==> config.mk <==
export PLATFORM = asap7
export DESIGN_NAME = latch_bank_arbiter
export DESIGN_NICKNAME = d
export VERILOG_FILES = /design/src/rtl/mem_pkg.sv /design/src/rtl/rr_select.sv /design/src/rtl/latch_bank_arbiter.sv
export SDC_FILE = /design/constraint.sdc
export NUM_CORES = 1
export LEC_CHECK = 0
export ABC_AREA = 1
export BUFFER_PORTS_ARGS = -buffer_cell BUFx2_ASAP7_75t_R
export CORE_MARGIN = 2
export CORE_UTILIZATION = 60
export CORNER = TC
export DETAILED_ROUTE_END_ITERATION = 12
export MAX_ROUTING_LAYER = M5
export PLACE_DENSITY = 0.94
export SLEW_MARGIN = 20
export SYNTH_ARGS = -nofsm -noshare
export SYNTH_HDL_FRONTEND = slang
export SYNTH_SLANG_ARGS = --single-unit
==> constraint.sdc <==
# times in ps, capacitances in fF
create_clock -name clk -period 460 [get_ports clk]
set_clock_uncertainty 15 [all_clocks]
set_input_delay 23 -clock clk [delete_from_list [all_inputs] [get_ports clk]]
set_output_delay 23 -clock clk [all_outputs]
set_load 1 [all_outputs]
==> src/rtl/mem_pkg.sv <==
// Shared definitions for the memory-subsystem arbiters.
//   state_e      : sequencer state encoding (IDLE, ACCESS, RESP)
//   clog2()      : constant-foldable ceiling log2, used to size pointers
//   DEF_AW/DEF_DW: default bank address / data widths
package mem_pkg;

    typedef enum logic [1:0] {
        IDLE   = 2'd0,
        ACCESS = 2'd1,
        RESP   = 2'd2
    } state_e;

    localparam int DEF_AW = 3;
    localparam int DEF_DW = 8;

    // Ceiling log2; returns 0 for n <= 1. Callers that need a usable
    // vector width clamp the result to at least 1.
    function automatic int clog2(input int n);
        int r;
        r = 0;
        for (int i = 0; i < 31; i++) begin
            if ((1 << i) < n) begin
                r = i + 1;
            end
        end
        return r;
    endfunction

endpackage : mem_pkg

==> src/rtl/rr_select.sv <==
// Combinational round-robin first-one finder.
// Scans req starting at bit ptr_i and wrapping modulo NREQ (works for
// non-power-of-2 NREQ) and reports the first set bit.
//   req_i     : request vector
//   ptr_i     : index where the scan starts (must be < NREQ)
//   onehot_o  : one-hot of the selected bit, zero when req_i == 0
//   idx_o     : index of the selected bit, zero when req_i == 0
//   any_o     : at least one request is set
module rr_select
    import mem_pkg::*;
#(
    parameter int NREQ = 4,
    parameter int PW   = (clog2(NREQ) < 1) ? 1 : clog2(NREQ)
) (
    input  logic [NREQ-1:0] req_i,
    input  logic [PW-1:0]   ptr_i,
    output logic [NREQ-1:0] onehot_o,
    output logic [PW-1:0]   idx_o,
    output logic            any_o
);

    always_comb begin
        int  cand;
        logic found;
        onehot_o = '0;
        idx_o    = '0;
        found    = 1'b0;
        cand     = 0;
        for (int k = 0; k < NREQ; k++) begin
            // ptr_i < NREQ, so one conditional subtraction gives the wrap.
            cand = int'(ptr_i) + k;
            if (cand >= NREQ) begin
                cand = cand - NREQ;
            end
            if (!found && req_i[cand]) begin
                found          = 1'b1;
                onehot_o[cand] = 1'b1;
                idx_o          = PW'(cand);
            end
        end
        any_o = |req_i;
    end

endmodule : rr_select

==> src/rtl/latch_bank_arbiter.sv <==
// Round-robin arbiter/sequencer sharing one single-port storage bank
// (2**AW words of DW bits) between NREQ requesters.
//
// Handshake: a requester raises req[i] with we/addr/wdata and holds them
// stable until it sees ack[i] for one cycle. A req still high in the cycle
// after ack is treated as a new request. Dropping req while owning the bus
// before the access happens aborts the transaction (no access, no ack).
//
// Ports:
//   clk, rst_n  : clock, asynchronous active-low reset
//   req, we     : per-requester request level / write enable
//   addr, wdata : flattened per-requester address / write data
//   grant       : one-hot current owner, zero when idle
//   ack         : one-cycle completion pulse to the owner
//   rdata       : read data, valid in the ack cycle of a read, held after
//   busy        : sequencer not in IDLE
//   dbg_state_o : current sequencer state, for observation only
module latch_bank_arbiter
    import mem_pkg::*;
#(
    parameter int NREQ = 4,
    parameter int AW   = DEF_AW,
    parameter int DW   = DEF_DW
) (
    input  logic               clk,
    input  logic               rst_n,
    input  logic [NREQ-1:0]    req,
    input  logic [NREQ-1:0]    we,
    input  logic [NREQ*AW-1:0] addr,
    input  logic [NREQ*DW-1:0] wdata,
    output logic [NREQ-1:0]    grant,
    output logic [NREQ-1:0]    ack,
    output logic [DW-1:0]      rdata,
    output logic               busy,
    output state_e             dbg_state_o
);

    localparam int PW    = (clog2(NREQ) < 1) ? 1 : clog2(NREQ);
    localparam int DEPTH = 1 << AW;

    state_e          state_q;
    logic [NREQ-1:0] grant_q;
    logic [NREQ-1:0] ack_q;
    logic [DW-1:0]   rdata_q;
    logic [PW-1:0]   g_q;
    logic [PW-1:0]   ptr_q;
    logic [PW-1:0]   ptr_d;
    logic [DW-1:0]   bank_q [DEPTH];

    logic [NREQ-1:0] sel_onehot;
    logic [PW-1:0]   sel_idx;
    logic            sel_any;

    // Owner's request fields, muxed by the latched owner index.
    logic            req_g;
    logic            we_g;
    logic [AW-1:0]   addr_g;
    logic [DW-1:0]   wdata_g;

    rr_select #(
        .NREQ (NREQ),
        .PW   (PW)
    ) u_rr_select (
        .req_i    (req),
        .ptr_i    (ptr_q),
        .onehot_o (sel_onehot),
        .idx_o    (sel_idx),
        .any_o    (sel_any)
    );

    always_comb begin
        req_g   = 1'b0;
        we_g    = 1'b0;
        addr_g  = '0;
        wdata_g = '0;
        for (int i = 0; i < NREQ; i++) begin
            if (g_q == PW'(i)) begin
                req_g   = req[i];
                we_g    = we[i];
                addr_g  = addr[i*AW +: AW];
                wdata_g = wdata[i*DW +: DW];
            end
        end
    end

    // Pointer moves past the owner that just completed; explicit wrap so
    // non-power-of-2 NREQ behaves as mod NREQ.
    always_comb begin
        if (g_q == PW'(NREQ - 1)) begin
            ptr_d = '0;
        end else begin
            ptr_d = g_q + PW'(1);
        end
    end

    always_ff @(posedge clk or negedge rst_n) begin
        if (!rst_n) begin
            state_q <= IDLE;
            grant_q <= '0;
            ack_q   <= '0;
            rdata_q <= '0;
            g_q     <= '0;
            ptr_q   <= '0;
            for (int i = 0; i < DEPTH; i++) begin
                bank_q[i] <= '0;
            end
        end else begin
            case (state_q)
                IDLE: begin
                    ack_q <= '0;
                    if (sel_any) begin
                        grant_q <= sel_onehot;
                        g_q     <= sel_idx;
                        state_q <= ACCESS;
                    end
                end
                ACCESS: begin
                    if (!req_g) begin
                        // Owner withdrew before the access: release the bank
                        // without touching it; pointer stays where it was.
                        grant_q <= '0;
                        state_q <= IDLE;
                    end else begin
                        if (we_g) begin
                            bank_q[addr_g] <= wdata_g;
                        end else begin
                            rdata_q <= bank_q[addr_g];
                        end
                        ack_q   <= grant_q;
                        state_q <= RESP;
                    end
                end
                RESP: begin
                    ack_q   <= '0;
                    grant_q <= '0;
                    ptr_q   <= ptr_d;
                    state_q <= IDLE;
                end
                default: begin
                    ack_q   <= '0;
                    grant_q <= '0;
                    state_q <= IDLE;
                end
            endcase
        end
    end

    assign grant       = grant_q;
    assign ack         = ack_q;
    assign rdata       = rdata_q;
    assign busy        = (state_q != IDLE);
    assign dbg_state_o = state_q;

endmodule : latch_bank_arbiter

# Yosys cells after proc, flatten, opt, wreduce, memory -nomap -nowiden
# Index checks and enable logic that the tools add are counted.
op_classes:
  muxes: 66
  n_eq_ne: 8
  shift: 0
  addsub: 8
  n_lt_le_gt_ge: 14
  reduce_logical: 19
  n_mul: 0
  div: 0
  bitwise: 5
op_table:
  columns: ["cell", "count"]
  rows:
  - ["greater-or-equal comparator 32 x 1 -> 1 bit (second input constant)", 4]
  - ["less-than comparator 32 x 4 -> 1 bit (second input constant)", 4]
  - ["two-way mux 32 bit", 4]
  - ["greater-or-equal comparator 32 x 4 -> 1 bit (second input constant)", 3]
  - ["subtractor 32 x 4 -> 32 bit (second input constant)", 3]
  - ["bitwise mux 64 bit", 1]
  - ["two-way mux 8 bit", 7]
  - ["two-way mux 4 bit", 8]
  - ["binary-select mux 8 bit (select 3 bit)", 1]
  - ["demux 8 bit (select 3 bit)", 1]
  - ["two-way mux 1 bit", 23]
  - ["two-way mux 2 bit", 7]
  - ["two-way mux 3 bit", 4]
  - ["OR 4 bit", 3]
  - ["binary-select mux 1 bit (select 2 bit)", 4]
  - ["demux 1 bit (select 2 bit)", 4]
  - ["logical AND 1 bit", 8]
  - ["one-hot mux 4 bit (2 select lines)", 1]
  - ["adder 2 x 2 -> 3 bit (second input constant)", 2]
  - ["equality test 2 bit (second input constant)", 3]
  - ["!= test 2 bit (second input constant)", 3]
  - ["AND reduction 3 bit", 2]
  - ["equality test 2 x 1 -> 1 bit (second input constant)", 2]
  - ["greater-or-equal comparator 4 bit (second input constant)", 1]
  - ["other kinds (13)", 17]
word_totals:
  latch_bits: 0
  mem_bits_rw: 0
  mem_bits_ro: 0
  output_inout_bits: 19
  memories: 0
  word_cells: 134
  regBits: 86
  inputBits: 54

# Depth between registers and ports, before layout
# Gate-level depths: netlist of run 1.
logic_depth:
  word_depth: 17
  mapped_depth: 12

# Cells and area by module
# Synthesis of run 1 repeated with hierarchy kept, for this count alone.
hier_totals:
  hier_cells: 722
  hier_area_um2: 97.088
by_module_without_submodules:
  columns: ["mod", "area_per_inst_um2", "instances", "cells_per_inst", "seq_area_each_um2"]
  rows:
  - ["latch_bank_arbiter", 87.684, 1, 643, 32.601]
  - ["rr_select", 9.404, 1, 79, 0.000]

# Worst setup path before layout of run 1
# OpenSTA, ideal clock, no wires.
synth_timing:
  path_type: "register to register"
  from: "reg g_q[1]"
  to: "reg bank_q[18] (netlist name)"
  stages_incl_launch_ff: 13
  t_required_ps: 416.5
  setup_slack_ps: 122.2
  setup_time_ps: 28.5
  n_path_buf: 4
  synth_period_minus_slack_ps: 337.8
  arrival_ps: 294.3
  path_cell_list: "DFFASRHQNx1 BUFx6f INVx2 BUFx6f NOR2x1 AOI22x1 AO21x1 INVx1 NAND2x2 BUFx12f BUFx12f OAI21x1 OAI21x1"
synth_between:
  elab_chain_len: 11
synth_lines:
  columns: ["item", "line", "source"]
  rows:
  - ["from (decl)", "latch_bank_arbiter.sv:45", "logic [PW-1:0] g_q;"]
  - ["from (signal assigned)", "latch_bank_arbiter.sv:113", "g_q <= sel_idx;"]
  - ["logical NOT 2 bit", "latch_bank_arbiter.sv:77", "if (g_q == PW'(i)) begin"]
  - ["two-way mux 3 bit (4 in a row)", "latch_bank_arbiter.sv:77", null]
  - ["inverter 3 -> 4 bit (not written as such)", "latch_bank_arbiter.sv:125", "bank_q[addr_g] <= wdata_g;"]
  - ["greater-or-equal comparator 4 bit (not written as such) or less-than comparator 4 x 1 -> 1 bit (tied branches)", "latch_bank_arbiter.sv:125", null]
  - ["logical AND 1 bit (not written as such)", "latch_bank_arbiter.sv:125", null]
  - ["two-way mux 8 bit (not written as such)", "latch_bank_arbiter.sv:125", null]
  - ["demux 8 bit (select 3 bit)", "latch_bank_arbiter.sv:125", null]
  - ["bitwise mux 64 bit", "latch_bank_arbiter.sv:125", null]
  - ["to (signal, indexed assignment)", "latch_bank_arbiter.sv:125", null]
  - ["to (decl)", "latch_bank_arbiter.sv:48", "logic [DW-1:0] bank_q [DEPTH];"]
# Several ways; a longest one is shown, not always the timed one.
# A chain may end at the register's enable or synchronous reset.

# Worst setup path after layout of run 1
layout_timing:
  from: "reg g_q[0]"
  to: "reg rdata_q[2] (netlist: rdata[2])"
layout_between:
  elab_chain_len: 9
layout_lines:
  columns: ["item", "line", "source"]
  rows:
  - ["logical NOT 2 bit", "latch_bank_arbiter.sv:77", null]
  - ["two-way mux 3 bit (4 in a row)", "latch_bank_arbiter.sv:77", null]
  - ["inverter 3 -> 4 bit (not written as such)", "latch_bank_arbiter.sv:127", "rdata_q <= bank_q[addr_g];"]
  - ["binary-select mux 8 bit (select 3 bit)", "latch_bank_arbiter.sv:127", null]
  - ["two-way mux 8 bit (not written as such) (2 in a row)", "latch_bank_arbiter.sv:127", null]
  - ["to (signal assigned)", "latch_bank_arbiter.sv:127", null]
  - ["to (decl)", "latch_bank_arbiter.sv:44", "logic [DW-1:0] rdata_q;"]
# Several ways; a longest one is shown, not always the timed one. The select of a mux whose other input is x is not followed.

==> results of run 1 <==
-- where the power goes --
group	leakage [nW]	internal [mW]	switching, mW
logic	49.8	0.282	0.664
registers	13.5	0.292	0.0515
clock network	2.13	0.0630	0.0753
total	65.4	0.637	0.791
-- worst max-delay path: stages (launching register included) --
cell         delay, ps
DFFASRHQNx1         76
BUFx3               47
NAND3x1             27
NAND2x1             19
BUFx3               49
INVx1               89
AOI21x1             30
NOR3x1              22
NOR3x1              18
AOI21x1             15
-- through the flow --
| step | utilization [%] | setup WS (ps) | power [mW] |
|---|---|---|---|
| 2_1_floorplan | - | 122 | 1.20 |
| 3_3_place_gp | 67.6 | 40.2 | 1.28 |
| 3_5_place_dp | 67.6 | 33.5 | 1.29 |
| 4_1_cts | 69.1 | 32.8 | 1.43 |
| 5_1_grt | 69.1 | 11.3 | 1.48 |
| 6_report | 69.1 | 21.5 | 1.43 |
-- what timing repair did --
| action | 4_1_cts | 5_1_grt |
|---|---|---|
| hold buffers | 7 | 0 |
| endpoints found under the setup margin | 0 | 0 |
| hold endpoints to repair | 46 | 0 |
-- worst min path at each step --
stage	startpoint	endpoint	slack, ps	cells after the start
final	rst_n	bank_q[20]	4	5
after global routing	rst_n	bank_q[20]	3	5
after CTS	rst_n	bank_q[16]	4	5
after detailed placement	bank_q[10]	bank_q[10]	51	3
after global placement	bank_q[1]	bank_q[1]	50	3
after floorplan	rst_n	ack[0]	-13	0
-- cell type report --
class / instances / area [µm²]
clock buffers: 13 / 1.55
clock inverters: 2 / 0.175
fillers: 729 / 46.3
inverters: 122 / 5.60
multi-input cells: 432 / 49.9
flip-flops and latches: 86 / 32.6
well taps: 90 / 2.62
tie cells: 86 / 3.76
repair buffers: 92 / 7.07
-- synthesized netlist by cell type (4+ instances only) --
cell type | count | area [µm²]
AND2x2 | 12 | 1.05
AND3x1 | 8 | 0.700
AO21x1 | 11 | 0.962
AO221x1 | 4 | 0.583
AO22x1 | 7 | 0.919
AOI211x1 | 4 | 0.700
AOI21x1 | 42 | 4.90
BUFx12f | 7 | 1.84
BUFx2 | 9 | 0.656
BUFx3 | 7 | 0.612
BUFx6f | 6 | 0.875
DFFASRHQNx1 | 86 | 32.6
INVx1 | 110 | 4.81
INVx2 | 8 | 0.467
NAND2x1 | 51 | 4.46
NAND2x2 | 13 | 1.90
NAND3x1 | 7 | 1.12
NOR2x1 | 45 | 3.94
NOR2x2 | 6 | 0.875
NOR3x1 | 36 | 5.77
OA21x2 | 5 | 0.510
OA22x2 | 7 | 1.02
OAI21x1 | 162 | 18.9
-- per-layer routing --
layer	part of all wire, %	wire, µm	up-vias
M1	-	-	2425
M2	34	645	3484
M3	51	972	407
M4	12	223	50
M5	3.2	60	0
M6	0	0	0
M7	0	0	-
-- placed cells by master, fill, tap and decap left out, drive strengths merged, types with 3 or more instances in the layout --
cell	count
AND2	12
AND3	8
AO21	11
AO22	7
AO221	4
AOI21	42
AOI211	4
AOI22	3
BUF	105
DFFASRHQN	86
INV	124
NAND2	64
NAND3	8
NOR2	51
NOR3	36
OA21	5
OA22	7
OAI21	162
TIEHI	86
-- registers in the layout, summed over array words and instances, names as in the netlist --
register	flops
ptr_q	2
grant	4
rdata	8
dbg_state_o	2
g_q	2
ack	4
bank_q	64
-- kinds of logic after synthesis --
group | Yosys count | synth area share (%)
xor+xnor | 1 | 0.174
other cells | 1 | 0.0473
buf+inv | 153 | 10.6
compound gates | 247 | 31.6
flops | 86 | 35.3
simple gates | 184 | 22.3
==> flow_summary.yaml, run 1 <==
synthesis:
  synthCells: 672
  yosysSeqAreaShare_pct: 35.3
  yosys_warnings: 1
  syn_area_um2: 92.4
  ys_seq_elements: 86
  syn_area_per_cell_um2: 0.137
  yosys_most_used_dff: "DFFASRHQNx1"
  synthArstFlopShare_pct: 100
  synthDistinctLibCells: 34
sta:
  fmax_mhz: 2280
  tns_ps: 0
  setup_violations: 0
  rsz0062_at_grt: "no"
  max-slew-margin-rel_pct: 46.1
  timing.final.max_slew_violations: 0
  post-route-period-util_pct: 95.3
  finalHoldViolCount: 0
  period_needed_ps: 438
  whs_ps: 3.58
  worst_slew_pin_slew_ps: 173
clock_tree:
  clkTransAtPathRegs_ps: 28
  htreeDepth: 3
  clk_latency_ps: 67
  cts_tree: "done"
  clk_path_buf_depth: 2
  cts_sinks: 86
  cts_made_buffers: 9
  post_cts_resized: 0
  cts_root_buf: "BUFx4"
  postCtsSetupBuffers: 0
routing:
  vias: 6366
  ant_nets: 0
  drc: 0
  drtPass1Iterations: 4
  routed_wirelength_um: 1900
  drt_iter0_drc: 109
  wire_per_inst_um: 2.06
  vias_per_cell: 6.90
place:
  io_buffer_count: 72
  place_inst: 901
  routabilityCongestion: 0.620
  dp_hpwl_um: 1480
  dpl_cell_area_um2: 101
global_routing:
  grt_remaining_overflow: 0
  grt_pass1_wl_um: 2980
  grt_util_m4_pct: 2.59
  m2_usage_pct: 19.6
  grt-busiest-layer: "M2"
  grt_usage_pct: 11.4
  grt_max_degree: 44
  m3_usage_pct: 17.9
  grt_pass1_vias: 5794
floorplanning:
  io_pins: 73
  rows: 45
  die_h_um: 16.4
  initial_utilization_pct: 61.8
  fp.dieArea_um2: 269
  die_w_um: 16.4
  core_area_um2: 150
final_layout:
  area_delta_synth_final_pct: 11.8
  fin_cells: 923
  antenna_cells: 0
  drive_gt1_share_pct: 19.9
  fin_area_um2: 103
  nNetsFinal: 883
flow_run:
  maxCapViolCount: 0
worst_setup_path:
  r2r_cells: 9
  crit_end: "rdata[2]"
  path_max_fanout: 21
  cp.required_ps: 493
  cp-end-kind: "register"
  r2r_setup_slack_ps: 22
  critPathKind: "reg -> reg"
  startpoint: "g_q[0]"
  r2r_end: "rdata[2]"
  crit_path_start_kind: "register"
  arrival_ps: 472
  reg2reg_from: "g_q[0]"
power:
  p_leak_nw: 65.4
  powerDensity_mw_per_mm2: 13800
  peakVddDrop_mv: 4.25
outcome:
  status: "completed"
worst_hold_path:
  hp-class: "in -> async"
(Power assumes the default switching activity.)
==> run 2, diff against run 1 <==
--- a/config.mk
+++ b/config.mk
@@ -12,7 +12,7 @@
 export CORNER = TC
 export DETAILED_ROUTE_END_ITERATION = 12
 export MAX_ROUTING_LAYER = M5
-export PLACE_DENSITY = 0.94
+export PLACE_DENSITY = 0.92
 export SLEW_MARGIN = 20
 export SYNTH_ARGS = -nofsm -noshare
 export SYNTH_HDL_FRONTEND = slang
==> flow_summary.yaml, run 2 (synthesized netlist as in run 1, its figures left out) <==
sta:
  setup_violations: 0
  tns_ps: 0
  rsz0062_at_grt: "no"
  max-slew-margin-rel_pct: 55.2
  fmax_mhz: 2230
  period_needed_ps: 449
  worst_slew_pin_slew_ps: 143
  timing.final.max_slew_violations: 0
  post-route-period-util_pct: 97.7
  finalHoldViolCount: 0
  worst_slack_ps: 10.7
worst_setup_path:
  critPathKind: "reg -> reg"
  r2r_cells: 8
  reg2reg_from: "g_q[1]"
  r2r_end: "bank_q[61]"
  crit_path_start_kind: "register"
  cp-end-kind: "register"
  critPathMaxStageDelay_ps: 103
  r2r_setup_slack_ps: 11
  cp.required_ps: 492
  startpoint: "g_q[1]"
  arrival_ps: 481
  crit_chain: "NOR2x2 -> INVx2 -> OAI22x1 -> NOR2x2 -> NAND2x2 -> BUFx6f -> OAI21x1 -> OAI21x1"
  path_max_fanout: 48
  crit_path_top_delay_cell: "DFFASRHQNx1"
  crit_end: "bank_q[61]"
clock_tree:
  cts_root_buf: "BUFx4"
  cts_sinks: 86
  clk_path_buf_depth: 2
  clkTransAtPathRegs_ps: 26
  cts_tree: "done"
  cts_made_buffers: 9
  post_cts_resized: 0
  hold_buffers: 6
  postCtsSetupBuffers: 0
  htreeDepth: 3
  clk_latency_ps: 66
final_layout:
  largest-register: "bank_q"
  drive_gt1_share_pct: 19.7
  nNetsFinal: 880
  area_delta_synth_final_pct: 11.6
  layout_commonest_cell: "OAI21x1"
  antenna_cells: 0
  mostFrequentLayoutCells: "162 x OAI21x1, 110 x INVx1, 86 x DFFASRHQNx1, 86 x TIEHIx1, 79 x BUFx2"
  largest_register_ffs: 64
routing:
  drc: 0
  ant_nets: 0
  m3_length_um: 968
  vias_per_cell: 6.96
  drt_iter0_drc: 154
  vias: 6410
  wire_per_inst_um: 2.08
  routed_wirelength_um: 1910
  wl_m2_um: 640
  drtPass1Iterations: 4
  m4_length_um: 215
  top_layer_used: "M5"
power:
  p_leak_nw: 65.0
  peakVddDrop_mv: 4.22
  powerDensity_mw_per_mm2: 13800
place:
  dp_hpwl_um: 1490
  io_buffer_count: 72
  routabilityCongestion: 0.649
  dp_slack_ps: 30.1
global_routing:
  grt_usage_pct: 11.6
  grt_pass1_wl_um: 3060
  grt_remaining_overflow: 0
  grt_max_degree: 55
  grt_pass1_vias: 5979
floorplanning:
  core_area_um2: 150
  die_h_um: 16.4
  die_w_um: 16.4
  initial_utilization_pct: 61.8
  rows: 45
  fp.dieArea_um2: 269
  io_pins: 73
worst_hold_path:
  hp-class: "in -> async"
flow_run:
  maxCapViolCount: 0
outcome:
  status: "completed"
## run 2: cell types whose count changed in the layout (fill, tap and decap cells not counted)
cell | previous run | this run
BUFx3 | 10 | 7
INVx3 | 2 | 3
BUFx2 | 80 | 79
BUFx6f | 3 | 4
INVx6 | 0 | 1
BUFx10 | 1 | 0
## run 2: how the worst min path moves through the flow
stage                       from        endpoint  depth (start not counted)
after floorplan            rst_n          ack[0]                          0
after global placement     rst_n      bank_q[13]                          1
after detailed placement   rst_n      bank_q[13]                          1
after CTS                 req[3]  dbg_state_o[1]                          4
after global routing       rst_n       bank_q[1]                          5
final                      rst_n       bank_q[0]                          5
## run 2: worst max-delay path, delay by kind of cell, from the launching register on
| family | cells | cell delay, ps |
|---|---|---|
| compound gates | 3 | 77 |
| simple gates | 3 | 118 |
| flops | 1 | 103 |
| buf+inv | 2 | 87 |
## run 2: metrics by stage
stage	power, mW	hold WS, ps	utilization [%]	cells	instance area (µm²)
2_1_floorplan	1.20	-13.2	-	757	96.1
3_3_place_gp	1.28	38.5	67.5	899	101
3_5_place_dp	1.29	39.3	67.5	899	101
4_1_cts	1.42	7.61	68.9	921	103
5_1_grt	1.48	3.96	68.9	921	103
6_report	1.42	5.64	68.9	921	103
## run 2: cell type report
class	count	area, µm²
fill	758	46.5
sequential	86	32.6
timing repair buffer	89	6.88
clock inverter	4	0.365
inverter	122	5.60
multi-input combinational	432	49.9
tap	90	2.62
clock buffer	12	1.34
tie	86	3.76
## run 2: per-layer routing
layer	vias to the layer above	track usage [%]
M1	2420	-
M2	3505	19.9
M3	426	18.3
M4	59	2.14
M5	0	3.09
M6	0	-
M7	-	-
## run 2: where the power goes
part           leakage (nW)  internal [mW]  switching [mW]  total (mW)
Sequential             13.5          0.292          0.0556       0.347
Clock                  2.05         0.0564          0.0780       0.134
Combinational          49.5          0.281           0.659       0.940
Total                  65.0          0.629           0.793        1.42
==> run 3, diff against run 2 <==
--- a/config.mk
+++ b/config.mk
@@ -8,11 +8,12 @@
 export ABC_AREA = 1
 export BUFFER_PORTS_ARGS = -buffer_cell BUFx2_ASAP7_75t_R
 export CORE_MARGIN = 2
-export CORE_UTILIZATION = 60
+export CORE_UTILIZATION = 61
 export CORNER = TC
+export CTS_BUF_LIST = BUFx8_ASAP7_75t_R
 export DETAILED_ROUTE_END_ITERATION = 12
 export MAX_ROUTING_LAYER = M5
-export PLACE_DENSITY = 0.92
+export PLACE_DENSITY = 0.93
 export SLEW_MARGIN = 20
 export SYNTH_ARGS = -nofsm -noshare
 export SYNTH_HDL_FRONTEND = slang
==> flow_summary.yaml, run 3 (synthesized netlist as in run 1, its figures left out) <==
sta:
  timing.final.max_slew_violations: 0
  fmax_mhz: 2290
  tns_ps: 0
  worst_slew_pin_slew_ps: 141
  rsz0062_at_grt: "no"
  max-slew-margin-rel_pct: 55.9
  finalHoldViolCount: 0
  post-route-period-util_pct: 94.8
  setup_violations: 0
  period_needed_ps: 436
worst_setup_path:
  crit_path_start_kind: "register"
  cp.required_ps: 478
  r2r_cells: 10
  crit_path_top_delay_cell: "DFFASRHQNx1"
  path_depth: 10
  critPathKind: "reg -> reg"
  r2r_end: "bank_q[61]"
  crit_end: "bank_q[61]"
  arrival_ps: 454
  cp-end-kind: "register"
  startpoint: "g_q[0]"
  critical_path_buf_inv_count: 4
  path_max_fanout: 35
  r2r_setup_slack_ps: 24
  crit_chain: "BUFx3 -> NAND2x1 -> INVx1 -> AOI21x1 -> AO21x1 -> INVx1 -> NAND2x2 -> BUFx6f -> OAI21x1 -> OAI21x1"
  reg2reg_from: "g_q[0]"
  critPathMaxStageDelay_ps: 92
  crit_family: "buffers and inverters"
floorplanning:
  io_pins: 73
  die_h_um: 16.3
  initial_utilization_pct: 63.7
  core_area_um2: 145
  die_w_um: 16.3
  rows: 44
  fp.dieArea_um2: 266
clock_tree:
  cts_tree: "done"
  clkTransAtPathRegs_ps: 17
  htreeDepth: 3
  cts_sinks: 86
  cts_made_buffers: 9
  clk_path_buf_depth: 2
  clk_latency_ps: 55
  cts_root_buf: "BUFx8"
routing:
  wire_per_inst_um: 2.11
  m3_length_um: 968
  drc: 0
  m4_length_um: 292
  vias_per_cell: 7.14
  drt_iter0_drc: 221
  routed_wirelength_um: 1930
  ant_nets: 0
  drtPass1Iterations: 6
  wl_m2_um: 647
  vias: 6548
place:
  io_buffer_count: 72
  routabilityCongestion: 0.697
  dp_hpwl_um: 1490
global_routing:
  grt_pass1_wl_um: 3070
  grt_usage_pct: 11.8
  grt_max_degree: 57
  grt-busiest-layer: "M2"
  grt_pass1_vias: 6125
  m2_usage_pct: 19.7
  grt_util_m4_pct: 4.20
  m3_usage_pct: 18.3
  grt_remaining_overflow: 0
final_layout:
  area_delta_synth_final_pct: 12.2
  nNetsFinal: 883
  final_util_pct: 71.5
  drive_gt1_share_pct: 19.3
  num-fill-cells: 659
  layout_commonest_cell: "OAI21x1"
  antenna_cells: 0
  mostFrequentLayoutCells: "162 x OAI21x1, 112 x INVx1, 86 x DFFASRHQNx1, 86 x TIEHIx1, 75 x BUFx2"
  largest-register: "bank_q"
  largest_register_ffs: 64
outcome:
  status: "completed"
power:
  peakVddDrop_mv: 4.24
  powerDensity_mw_per_mm2: 13900
  p_leak_nw: 66.2
flow_run:
  maxCapViolCount: 0
worst_hold_path:
  hp-class: "in -> async"
[run 3: cell types whose count changed in the layout (fill, tap and decap cells not counted), sizes merged]
cell  delta
INV      -2
[run 3: repair_timing]
action | 4_1_cts | 5_1_grt
endpoints found under the setup margin | 0 | 12
hold endpoints to repair | 0 | 14
setup buffers | 0 | 3
hold buffers | 0 | 3
gates resized for setup | 0 | 0
[run 3: through the flow]
stage	cell area (µm²)	hold slack, ps	total power [mW]	instances	worst slack [ps]
after floorplan	96.1	-13.2	1.20	757	122
after global placement	101	50.0	1.27	898	22.6
after detailed placement	101	51.0	1.29	898	19.0
after CTS	103	7.38	1.43	909	16.2
after global routing	104	4.15	1.49	917	11.8
final	104	1.29	1.44	917	23.7
[run 3: worst min-delay path: stages]
cell and delay (ps):
BUFx2 13, BUFx2 15, BUFx2 23, BUFx16f 25
[run 3: cell type report]
type / count / area [µm²] / area share (%)
Inverter: 122 / 5.60 / 5.40
Clock buffer: 9 / 1.57 / 1.52
Multi-Input combinational cell: 432 / 49.9 / 48.2
Timing Repair Buffer: 92 / 7.51 / 7.25
Sequential cell: 86 / 32.6 / 31.5
Clock inverter: 2 / 0.0875 / 0.0844
Tap cell: 88 / 2.57 / 2.48
Tie cell: 86 / 3.76 / 3.63
[run 3: report_power, final]
group	internal (mW)	switching, mW
registers	0.293	0.0540
clock network	0.0673	0.0696
logic	0.286	0.667
[run 3: worst min-delay path by stage]
stage	from	to	slack (ps)	cells past startpoint
final	rst_n	bank_q[13]	1	4
after global placement	bank_q[15]	bank_q[15]	50	3
after global routing	rst_n	bank_q[13]	4	4
after floorplan	rst_n	ack[0]	-13	0
after CTS	rst_n	bank_q[7]	7	1
after detailed placement	bank_q[12]	bank_q[12]	51	3
[run 3: metal layers]
layer | share of wire [%] | up-vias
M6 | 0 | 0
M3 | 50 | 496
M5 | 1.3 | 0
M2 | 33 | 3597
M7 | 0 | -
M1 | - | 2421
M4 | 15 | 34
